File: src/rtl/whack_pkg.sv
// Shared definitions for the whack-a-mole round sequencer: FSM states,
// hole count, LFSR feedback taps and the countdown's terminal/load values.
package whack_pkg;

  typedef enum logic [2:0] {
    IDLE = 3'd0,
    ARM  = 3'd1,
    PLAY = 3'd2,
    WAIT = 3'd3,
    OVER = 3'd4
  } state_e;

  localparam int          NUM_HOLES    = 4;
  // Fibonacci taps 8,6,5,4 expressed as a mask over lfsr[7:0].
  localparam logic [7:0]  LFSR_TAPS    = 8'hB8;
  localparam logic [31:0] COUNT_EXPIRE = 32'd0;
  localparam logic [31:0] COUNT_LOAD   = 32'd5;
  localparam logic [7:0]  SCORE_MAX    = 8'hFF;

  // One-hot LED pattern for a hole index.
  function automatic logic [NUM_HOLES-1:0] hole_onehot(input logic [1:0] idx);
    logic [NUM_HOLES-1:0] v;
    v      = '0;
    v[idx] = 1'b1;
    return v;
  endfunction

  // Never repeat the previous round's hole: bump to the next one instead.
  function automatic logic [1:0] pick_hole(input logic [1:0] cand,
                                           input logic [1:0] prev);
    return (cand == prev) ? cand + 2'd1 : cand;
  endfunction

endpackage

File: src/rtl/mole_lfsr.sv
// Free-running 8-bit Fibonacci LFSR used to choose which hole lights up.
// It advances every cycle, so the chosen hole depends on how long the
// player idles before pressing start.
module mole_lfsr
  import whack_pkg::*;
#(
  parameter logic [7:0] SEED = 8'hA5
) (
  input  logic       clk,
  input  logic       reset,
  output logic [1:0] idx
);

  logic [7:0] lfsr_q;
  logic [7:0] lfsr_d;

  // Shift left, feeding in the XOR of the tapped bits.
  always_comb begin
    lfsr_d = {lfsr_q[6:0], ^(lfsr_q & LFSR_TAPS)};
  end

  // State register; the seed must be nonzero or the sequence locks up.
  always_ff @(posedge clk or posedge reset) begin
    // NOTE: sequential state always uses non-blocking assignments so every
    // flop samples pre-edge values regardless of process ordering.
    if (reset) lfsr_q <= SEED;
    else       lfsr_q <= lfsr_d;
  end

  assign idx = lfsr_q[1:0];

endmodule

File: src/rtl/mole_round_ctrl.sv
// Round sequencer for whack-a-mole. Restarts the external countdown at the
// start of each round, lights one hole, scores debounced hits on their
// rising edge, counts rounds down and raises game_over when they run out.
// Every output comes straight from a flop.
module mole_round_ctrl
  import whack_pkg::*;
#(
  parameter int         NUM_ROUNDS = 10,
  parameter logic [7:0] LFSR_SEED  = 8'hA5
) (
  input  logic        clk,
  input  logic        reset,
  input  logic        start,
  input  logic [31:0] countin,
  input  logic [3:0]  hit,
  output logic        count_restart,
  output logic [3:0]  mole,
  output logic [7:0]  score,
  output logic [3:0]  rounds_left,
  output logic        game_over
);

  localparam logic [3:0] ROUNDS_INIT = 4'(NUM_ROUNDS);

  state_e     state_q,         state_d;
  logic       count_restart_q, count_restart_d;
  logic [3:0] mole_q,          mole_d;
  logic [7:0] score_q,         score_d;
  logic [3:0] rounds_left_q,   rounds_left_d;
  logic       game_over_q,     game_over_d;
  logic [3:0] hit_prev_q,      hit_prev_d;
  logic [1:0] prev_idx_q,      prev_idx_d;

  logic [1:0] lfsr_idx;
  logic [1:0] pick;
  logic [3:0] hit_edge;
  logic       expiry;
  logic       valid_hit;

  mole_lfsr #(.SEED(LFSR_SEED)) u_lfsr (
    .clk   (clk),
    .reset (reset),
    .idx   (lfsr_idx)
  );

  // Next-state logic for the FSM, score, round counter and hole choice.
  always_comb begin
    // NOTE: every variable gets a default first, so no path can leave one
    // unassigned and infer a latch.
    state_d         = state_q;
    count_restart_d = 1'b0;
    mole_d          = mole_q;
    score_d         = score_q;
    rounds_left_d   = rounds_left_q;
    game_over_d     = game_over_q;
    prev_idx_d      = prev_idx_q;
    hit_prev_d      = hit;
    pick            = pick_hole(lfsr_idx, prev_idx_q);

    hit_edge  = hit & ~hit_prev_q;
    expiry    = (countin == COUNT_EXPIRE);
    // mole_q is always one-hot in PLAY, so exact equality rejects both a
    // wrong button and the right button pressed together with another.
    valid_hit = (state_q == PLAY) && (hit_edge == mole_q);

    unique case (state_q)
      IDLE, OVER: begin
        if (start) begin
          state_d         = ARM;
          count_restart_d = 1'b1;
          score_d         = '0;
          rounds_left_d   = ROUNDS_INIT;
          game_over_d     = 1'b0;
          mole_d          = '0;
        end
      end

      // countin is stale here while the restart lands, so expiry is ignored.
      ARM: begin
        state_d    = PLAY;
        mole_d     = hole_onehot(pick);
        prev_idx_d = pick;
      end

      PLAY, WAIT: begin
        if (valid_hit) begin
          state_d = WAIT;
          mole_d  = '0;
          if (score_q != SCORE_MAX) score_d = score_q + 8'd1;
        end
        // Expiry is applied after the hit so a same-cycle hit still scores.
        if (expiry) begin
          rounds_left_d = rounds_left_q - 4'd1;
          mole_d        = '0;
          if (rounds_left_d == 4'd0) begin
            state_d     = OVER;
            game_over_d = 1'b1;
          end else begin
            state_d         = ARM;
            count_restart_d = 1'b1;
          end
        end
      end

      default: state_d = IDLE;
    endcase
  end

  // All registers, cleared asynchronously by reset.
  always_ff @(posedge clk or posedge reset) begin
    if (reset) begin
      state_q         <= IDLE;
      count_restart_q <= 1'b0;
      mole_q          <= '0;
      score_q         <= '0;
      rounds_left_q   <= ROUNDS_INIT;
      game_over_q     <= 1'b0;
      hit_prev_q      <= '0;
      prev_idx_q      <= '0;
    end else begin
      state_q         <= state_d;
      count_restart_q <= count_restart_d;
      mole_q          <= mole_d;
      score_q         <= score_d;
      rounds_left_q   <= rounds_left_d;
      game_over_q     <= game_over_d;
      hit_prev_q      <= hit_prev_d;
      prev_idx_q      <= prev_idx_d;
    end
  end

  assign count_restart = count_restart_q;
  assign mole          = mole_q;
  assign score         = score_q;
  assign rounds_left   = rounds_left_q;
  assign game_over     = game_over_q;

endmodule

File: config.mk
export PLATFORM = ihp-sg13g2
export DESIGN_NAME = mole_round_ctrl
export DESIGN_NICKNAME = d
export VERILOG_FILES = /design/src/rtl/whack_pkg.sv /design/src/rtl/mole_lfsr.sv /design/src/rtl/mole_round_ctrl.sv
export SDC_FILE = /design/constraint.sdc
export NUM_CORES = 1
export LEC_CHECK = 0
export BUFFER_PORTS_ARGS = -buffer_cell sg13g2_buf_4
export CORE_ASPECT_RATIO = 0.6
export CORE_MARGIN = 20
export CORE_UTILIZATION = 47
export CTS_CLUSTER_DIAMETER = 150
export DETAILED_ROUTE_END_ITERATION = 12
export HOLD_SLACK_MARGIN = 0.02
export MAX_ROUTING_LAYER = Metal4
export PLACE_DENSITY = 0.88
export SLEW_MARGIN = 10
export SYNTH_ARGS = -nofsm -noshare
export SYNTH_HDL_FRONTEND = slang
export SYNTH_HIERARCHICAL = 1
export SYNTH_SLANG_ARGS = --single-unit
File: constraint.sdc
create_clock -name clk -period 1.14 [get_ports clk]
set_input_delay 0.171 -clock clk [delete_from_list [all_inputs] [get_ports clk]]
set_output_delay 0.171 -clock clk [all_outputs]
set_load 0.01 [all_outputs]
==> qor.yml, run 1 <==
synthesis:
  seq_area_frac_synth_pct: 54.9
  synthesis.area_mm2: 0.00312
  ys_ff_latch: 35
  netlist_instances: 177
  yosysWarnings: 4
  synth_nets: 216
  synth_cell_types: 29
  syn_area_per_cell_um2: 17.6
pwr:
  sw_frac_of_total_pct: 18.9
  p_leak_nw: 131
  seq_power_share_pct: 62.1
  ir_worst_vdd_mv: 9.91
  internal-power_w: 0.00235
  powerDensity_mw_per_mm2: 663
  combPwrFrac_pct: 17.3
  p_clk_share_pct: 20.6
  p_sw_w: 0.000549
timing:
  fmax_mhz: 874
  whs_ns: 0.159
  rsz0062_at_grt: "yes"
  period_minus_slack_ns: 1.14
  drv_fanout: 0
  maxSlewHeadroom_pct: 88.5
  worst_pin_slew_ns: 0.290
  fin_skew_ns: 0.00691
  period_share_pct: 100
  hold_violations: 0
  setup_slack_ns: -0.00452
  slew_viol_final: 0
  setup_viol: 3
  fin_setup_tns_ns: -0.00904
critical_path:
  critPathKind: "flop to flop"
  path_max_fanout: 6
  crit_path_end_kind: "flop"
  crit_chain: "nor2b_1 -> xnor2_1 -> nand4_1 -> or2_2 -> a22oi_1 -> buf_2 -> o21ai_1"
  ff2ff_setup_slack_ns: -0.005
  cp_top_family: "simple AND/OR/NAND/NOR gates"
  cp_data_required_time_ns: 1.24
  critPathArrivalTime_ns: 1.24
  slowest_delay_ns: 0.21
  path_buf_inv: 1
  slowest_stage: "or2_2"
  critPathLaunchType: "flop"
global_route:
  grt_pass1_vias: 1648
  grt_pass1_wl_um: 10600
  grt_start_max_net_pins: 9
  gr-total-overflow: 0
  antenna_found_initial: 0
  grt_use_total_pct: 8.86
cells_and_area:
  fin_util_pct: 73.8
  final_cell_mix: "buf_4 (65), dfrbpq_1 (35), buf_1 (26), inv_1 (25), nand2_1 (16)"
  fillers: 269
  layout_commonest_cell: "buf_4"
  fin_nets: 313
  area_growth_syn_to_layout_pct: 40.2
  diodes: 0
  drive_gt1_share_pct: 30.0
clock_tree:
  cts_htree_levels: 3
  cts_buffers: 9
  clk_pin_slew_worst_paths_ns: 0.04
  clockRootBuffer: "buf_4"
  cts_max_path_buffers: 2
  clk_latency_ns: 0.22
  tritoncts: "done"
  cts_sinks: 35
run_status:
  outcome: "finished, violations left"
  violations: "setup timing"
floorplanning:
  dieHeight_um: 103
  start_util_pct: 52.6
  die_area_mm2: 0.0150
  core_area_mm2: 0.00593
  num_rows: 15
  io_pins: 57
  die_x_um: 145
  n_tap_cell: 0
placement:
  gp_congestion: 0.761
  port_buffers: 56
  dp_hpwl_um: 5520
drt:
  wl_metal4_um: 100
  vias: 1550
  wire_per_inst_um: 24.3
  drt-metal2-wl_um: 3210
  drc: 0
  ant_nets: 0
  routed_wl_um: 6740
  vias_per_cell: 5.60
  firstDrtPassIters: 4
  initialDrtViolationCount: 105
  wl_metal3_um: 3430
min_path:
  hold_class: "input pin to flop"
run:
  cap_violations: 0
-- worst paths after layout --
path,startpoint,cells after the start,end
worst max-delay path,hit_prev_q[0]$_DFF_PP0_,7,mole[0]$_DFFE_PP0P_
worst min-delay path,start,3,state_q[2]$_DFFE_PP0P_
worst max register to register,hit_prev_q[0]$_DFF_PP0_,7,mole[0]$_DFFE_PP0P_
worst min register to register,u_lfsr/lfsr_q[3]$_DFF_PP0_,0,u_lfsr/lfsr_q[4]$_DFF_PP0_
max in group asynchronous,reset,3,rounds_left[2]$_DFFE_PP0P_
min in group asynchronous,reset,2,score[4]$_DFFE_PP0P_
-- metrics by stage --
stage               setup WS [ns]  std cells  cell area (µm²)  total power (W)
floorplan                  0.0388        177             3120          0.00202
detailed placement         -0.146        258             4130          0.00231
global route               -0.101        277             4380          0.00301
finish                   -0.00452        277             4380          0.00290
global placement           -0.139        258             4130          0.00229
CTS                       -0.0277        273             4300          0.00291
-- cell families after synthesis --
kind of cell	share of synthesized area, %
mux	2.91
buf+inv	4.65
flops	54.9
simple gates	24.3
compound gates	8.54
xor+xnor	4.65
-- power by group through the flow --
stage          Clock [W]  Combinational [W]  Sequential, W
3_3_place_gp           0           0.000477        0.00182
3_5_place_dp           0           0.000490        0.00182
5_1_grt         0.000657           0.000538        0.00181
2_1_floorplan          0           0.000171        0.00185
6_report        0.000597           0.000501        0.00180
4_1_cts         0.000613           0.000498        0.00180
-- timing repair --
item,in CTS,in global routing
setup endpoints to repair,9,16
hold buffers,0,4
gates cloned,0,0
gates resized for setup,2,3
setup buffers,1,0
pin swaps,5,8
endpoints found under the hold margin,0,4
-- synthesized netlist by cell type --
library cell	instances	area, µm²
nand2b_1	1	9.07
nand2_1	16	116
a22oi_1	3	32.5
or4_1	1	14.5
and2_1	5	45.4
nand2b_2	1	14.5
nor2b_1	5	45.4
o21ai_1	15	136
a21o_1	3	38.1
nand3b_1	2	25.4
nor2_2	2	21.8
nor4_2	5	109
nor3_2	1	16.3
mux2_1	5	90.7
nor3_1	6	54.4
nand4_1	3	32.7
buf_4	1	14.5
a221oi_1	1	14.5
nand2_2	1	10.9
dfrbpq_1	35	1710
buf_1	3	21.8
inv_1	20	109
nor4_1	5	54.4
a21oi_1	5	45.4
nand3_1	5	45.4
nor2_1	9	65.3
xnor2_1	10	145
or2_1	6	54.4
and3_1	2	25.4
-- layout make-up --
type | count | area, µm² | share of cell area [%]
sequential | 35 | 1710 | 39.2
timing repair buffer | 90 | 1120 | 25.5
multi-input combinational | 118 | 1280 | 29.2
clock inverter | 5 | 27.2 | 0.622
clock buffer | 9 | 131 | 2.98
inverter | 20 | 109 | 2.49
-- sequential cells by signal, summed over array words and instances, names as in the netlist --
signal	count
score	8
u_lfsr/lfsr_q	8
hit_prev_q	4
mole	4
rounds_left	4
state_q	3
prev_idx_q	2
count_restart	1
game_over	1
-- metal layers --
metal / track usage, % / part of all wire, % / vias to the layer above
Metal5: - / 0 / -
Metal4: 0 / 1.5 / 0
Metal3: 11.0 / 51 / 24
Metal2: 14.8 / 48 / 704
Metal1: - / - / 822
-- worst reg2reg max path: cells and delay by family (launching register included) --
| family | cells | stage delay, ns |
|---|---|---|
| xor gates and xnor gates | 1 | 0.10 |
| DFF | 1 | 0.17 |
| AOI/OAI and AO/OA | 2 | 0.17 |
| buffers and inverters | 1 | 0.13 |
| and+or+nand+nor | 3 | 0.46 |
(Power assumes the default switching activity.)
==> inputs of run 2 (changes only) <==
CORE_MARGIN = default   (was 20)
==> qor.yml, run 2 (same netlist as run 1, synthesis figures left out) <==
min_path:
  worstHoldStart: "start"
  hold_class: "input pin to flop"
  holdPathStages: 3
  hold_end: "state_q[2]$_DFFE_PP0P_"
timing:
  period_share_pct: 107
  setup_slack_ns: -0.0801
  rsz0062_at_grt: "yes"
  setup_viol: 10
  fin_setup_tns_ns: -0.503
  hold_violations: 0
  slew_viol_final: 0
  maxSlewHeadroom_pct: 87.8
  worst_pin_slew_ns: 0.306
  whs_ns: 0.173
  period_minus_slack_ns: 1.22
  fin_skew_ns: 0.00377
  drv_fanout: 0
  fmax_mhz: 820
cells_and_area:
  finalNonFillerCells: 278
  layout_commonest_cell: "buf_4"
  fin_util_pct: 69.6
  fillers: 299
  drive_gt1_share_pct: 31.3
  final_cell_mix: "buf_4 (65), dfrbpq_1 (35), inv_1 (25), buf_1 (24), nand2_1 (16)"
  diodes: 0
  area_growth_syn_to_layout_pct: 41.1
  fin_nets: 314
pwr:
  p_leak_nw: 153
  power_w: 0.00291
  ir_worst_vdd_mv: 7.86
  powerDensity_mw_per_mm2: 660
placement:
  dp_cells: 257
  port_buffers: 56
  dp_hpwl_um: 5320
  gp_congestion: 0.610
critical_path:
  critPathKind: "flop to flop"
  r2r_cells: 7
  r2r-end: "mole[2]$_DFFE_PP0P_"
  cp_data_required_time_ns: 1.25
  regToRegStartpoint: "hit_prev_q[0]$_DFF_PP0_"
  critPathArrivalTime_ns: 1.33
  path_max_fanout: 6
  crit_chain: "nor2b_1 -> xnor2_1 -> nand4_1 -> or2_2 -> a22oi_1 -> buf_2 -> o21ai_1"
  slowest_delay_ns: 0.22
  ff2ff_setup_slack_ns: -0.08
  critPathLaunchType: "flop"
  slowest_stage: "or2_2"
  crit_path_end_kind: "flop"
run_status:
  outcome: "finished, violations left"
  violations: "setup timing"
drt:
  drc: 0
  wl_metal4_um: 267
  wl_metal3_um: 3160
  drt-metal2-wl_um: 3310
  wire_per_inst_um: 24.2
  initialDrtViolationCount: 97
  ant_nets: 0
  vias_per_cell: 5.63
  routed_wl_um: 6740
  firstDrtPassIters: 4
  vias: 1564
global_route:
  antenna_found_initial: 0
  grt_pass1_wl_um: 10700
  grt_pass1_vias: 1677
  grt_start_max_net_pins: 9
  grt_use_total_pct: 9.90
  gr-total-overflow: 0
clock_tree:
  clockRootBuffer: "buf_4"
  cts_buffers: 9
  cts_sinks: 35
  clk_pin_slew_worst_paths_ns: 0.04
  tritoncts: "done"
  cts_htree_levels: 3
  cts_max_path_buffers: 2
  clk_latency_ns: 0.22
floorplanning:
  n_tap_cell: 0
  core_area_mm2: 0.00633
  dieHeight_um: 98.1
  num_rows: 16
  start_util_pct: 49.3
  io_pins: 57
  die_x_um: 140
  die_area_mm2: 0.0138
run:
  cap_violations: 0
## run 2: cell count changes in the layout (fill, tap and decap cells not counted), sizes merged
cell  before  now
buf       95   96
## run 2: timing repair
item                                    in CTS  in global routing
endpoints found under the setup margin      12                 16
endpoints found under the hold margin        0                  4
gates resized for setup                      2                  5
pin swaps                                    8                  5
setup buffers                                2                  3
hold buffers                                 0                  4
## run 2: stage by stage
step	setup WS [ns]	area [µm²]
3_5_place_dp	-0.163	4120
6_report	-0.0801	4410
3_3_place_gp	-0.109	4120
4_1_cts	-0.0564	4300
2_1_floorplan	0.0388	3120
5_1_grt	-0.147	4410
## run 2: final cells by class
class                           instances  area (µm²)  share of cell area, %
Clock buffer                            9         131                   2.97
Clock inverter                          5        27.2                  0.618
Inverter                               20         109                   2.47
Multi-Input combinational cell        118        1290                   29.4
Sequential cell                        35        1710                   38.9
Timing Repair Buffer                   91        1130                   25.7
## run 2: report_power, final
part	internal [W]	switching, W
Clock	0.000302	0.000296
Sequential	0.00176	0.0000436
Combinational	0.000293	0.000212
Total	0.00236	0.000552
## run 2: how the worst max path moves through the flow
stage,to,from,cells past startpoint
6_report,mole[2]$_DFFE_PP0P_,hit_prev_q[0]$_DFF_PP0_,7
5_1_grt,mole[0]$_DFFE_PP0P_,hit_prev_q[1]$_DFF_PP0_,7
4_1_cts,score[3]$_DFFE_PP0P_,hit_prev_q[3]$_DFF_PP0_,8
3_5_place_dp,score[5]$_DFFE_PP0P_,hit[3],8
3_3_place_gp,score[1]$_DFFE_PP0P_,hit[0],9
2_1_floorplan,score[3]$_DFFE_PP0P_,state_q[2]$_DFFE_PP0P_,7
## run 2: metal layers
layer / global-route usage, % / share of wire [%] / vias up
Metal5: - / 0 / -
Metal4: 0.563 / 4.0 / 0
Metal3: 11.5 / 47 / 57
Metal2: 17.0 / 49 / 678
Metal1: - / - / 829
## run 2: critical path: cells and delay by family, from the launching register on
kind / cells / cell delay, ns
compound gates: 2 / 0.21
simple gates: 3 / 0.50
flops: 1 / 0.18
xor+xnor: 1 / 0.10
buf+inv: 1 / 0.13
==> inputs of run 3 (changes only) <==
RECOVER_POWER = 100   (was default)
==> qor.yml, run 3 (same netlist as run 1, synthesis figures left out) <==
floorplanning:
  num_rows: 16
  die_area_mm2: 0.0138
  start_util_pct: 49.3
  dieHeight_um: 98.1
  core_area_mm2: 0.00633
  n_tap_cell: 0
  io_pins: 57
  die_x_um: 140
cells_and_area:
  final_cell_mix: "buf_4 (53), dfrbpq_1 (35), buf_1 (28), inv_1 (25), nand2_1 (16)"
  fillers: 302
  drive_gt1_share_pct: 26.3
  diodes: 0
  fin_nets: 314
  fin_util_pct: 69.3
  area_growth_syn_to_layout_pct: 40.5
  seq_area_mm2: 0.00171
  layout_commonest_cell: "buf_4"
  multiInputGateArea_mm2: 0.00129
global_route:
  antenna_found_initial: 0
  grt_pass1_wl_um: 10700
  grt_use_total_pct: 9.90
  grt_pass1_vias: 1677
  gr-total-overflow: 0
  grt_start_max_net_pins: 9
timing:
  period_share_pct: 108
  drv_fanout: 0
  fmax_mhz: 816
  fin_setup_tns_ns: -0.536
  worst_pin_slew_ns: 0.301
  setup_slack_ns: -0.0862
  maxSlewHeadroom_pct: 88.0
  fin_skew_ns: 0.00335
  rsz0062_at_grt: "yes"
  period_minus_slack_ns: 1.23
  hold_violations: 0
  setup_viol: 11
  slew_viol_final: 0
  whs_ns: 0.170
drt:
  wire_per_inst_um: 24.2
  initialDrtViolationCount: 107
  drc: 0
  ant_nets: 0
  firstDrtPassIters: 4
  vias: 1582
  routed_wl_um: 6730
  vias_per_cell: 5.69
run_status:
  violations: "setup timing"
  outcome: "finished, violations left"
pwr:
  ir_worst_vdd_mv: 7.87
  powerDensity_mw_per_mm2: 662
  p_leak_nw: 152
critical_path:
  critPathLaunchType: "flop"
  crit_chain: "nor2b_1 -> xnor2_1 -> nand4_1 -> or2_2 -> a22oi_1 -> buf_2 -> o21ai_1"
  slowest_delay_ns: 0.22
  path_max_fanout: 6
  critPathArrivalTime_ns: 1.33
  path_buf_inv: 1
  cp_data_required_time_ns: 1.25
  crit_path_end_kind: "flop"
  cp_top_family: "simple AND/OR/NAND/NOR gates"
  critPathKind: "flop to flop"
  slowest_stage: "or2_2"
placement:
  gp_congestion: 0.610
  dp_hpwl_um: 5320
  port_buffers: 56
clock_tree:
  clk_latency_ns: 0.22
  cts_max_path_buffers: 2
  tritoncts: "done"
  cts_buffers: 9
  cts_htree_levels: 3
  cts_sinks: 35
  clk_pin_slew_worst_paths_ns: 0.04
  clockRootBuffer: "buf_4"
run:
  cap_violations: 0
min_path:
  hold_class: "input pin to flop"
## run 3: worst min-delay path, delay by kind of cell
family / cells / cell delay [ns]
compound gates: 1 / 0.05
buf+inv: 1 / 0.07
simple gates: 1 / 0.07
## run 3: power by group
part | internal, W | switching, W
Combinational | 0.000288 | 0.000214
Clock | 0.000302 | 0.000297
Sequential | 0.00176 | 0.0000424
Total | 0.00235 | 0.000553
## run 3: area by class of cell
cell class,count,area share [%]
clock buffer,9,2.98
clock inverter,5,0.620
inverter,20,2.48
multi-input combinational,118,29.5
sequential,35,39.1
timing repair buffer,91,25.4
## run 3: routing by layer
layer / part of all wire, % / GRT usage (%) / up-vias / routed length, µm
Metal1: - / - / 828 / -
Metal2: 48 / 17.0 / 693 / 3250
Metal3: 47 / 11.5 / 61 / 3170
Metal4: 4.6 / 0.563 / 0 / 312
Metal5: 0 / - / - / 0
## run 3: final timing paths
path	endpoint	depth (start not counted)	start	slack [ns]
setup / recovery	mole[2]$_DFFE_PP0P_	7	hit_prev_q[0]$_DFF_PP0_	-0.09
hold / removal	state_q[2]$_DFFE_PP0P_	3	start	0.17
setup reg to reg	mole[2]$_DFFE_PP0P_	7	hit_prev_q[0]$_DFF_PP0_	-0.09
hold reg to reg	u_lfsr/lfsr_q[4]$_DFF_PP0_	0	u_lfsr/lfsr_q[3]$_DFF_PP0_	0.22
max in group asynchronous	count_restart$_DFF_PP0_	3	reset	0.40
min in group asynchronous	score[5]$_DFFE_PP0P_	2	reset	0.44
## run 3: what timing repair did
| item | in CTS | in global routing |
|---|---|---|
| endpoints found under the setup margin | 12 | 16 |
| endpoints found under the hold margin | 0 | 4 |
| hold buffers | 0 | 4 |
| setup buffers | 2 | 3 |
| gates resized for setup | 2 | 5 |
| pin swaps | 8 | 5 |
## run 3: stage by stage
step / power [W] / cell area [µm²] / worst slack, ns / std cells
6_report: 0.00290 / 4390 / -0.0862 / 278
5_1_grt: 0.00302 / 4390 / -0.147 / 278
4_1_cts: 0.00290 / 4300 / -0.0564 / 272
3_5_place_dp: 0.00231 / 4120 / -0.163 / 257
3_3_place_gp: 0.00229 / 4120 / -0.109 / 257
2_1_floorplan: 0.00202 / 3120 / 0.0388 / 177
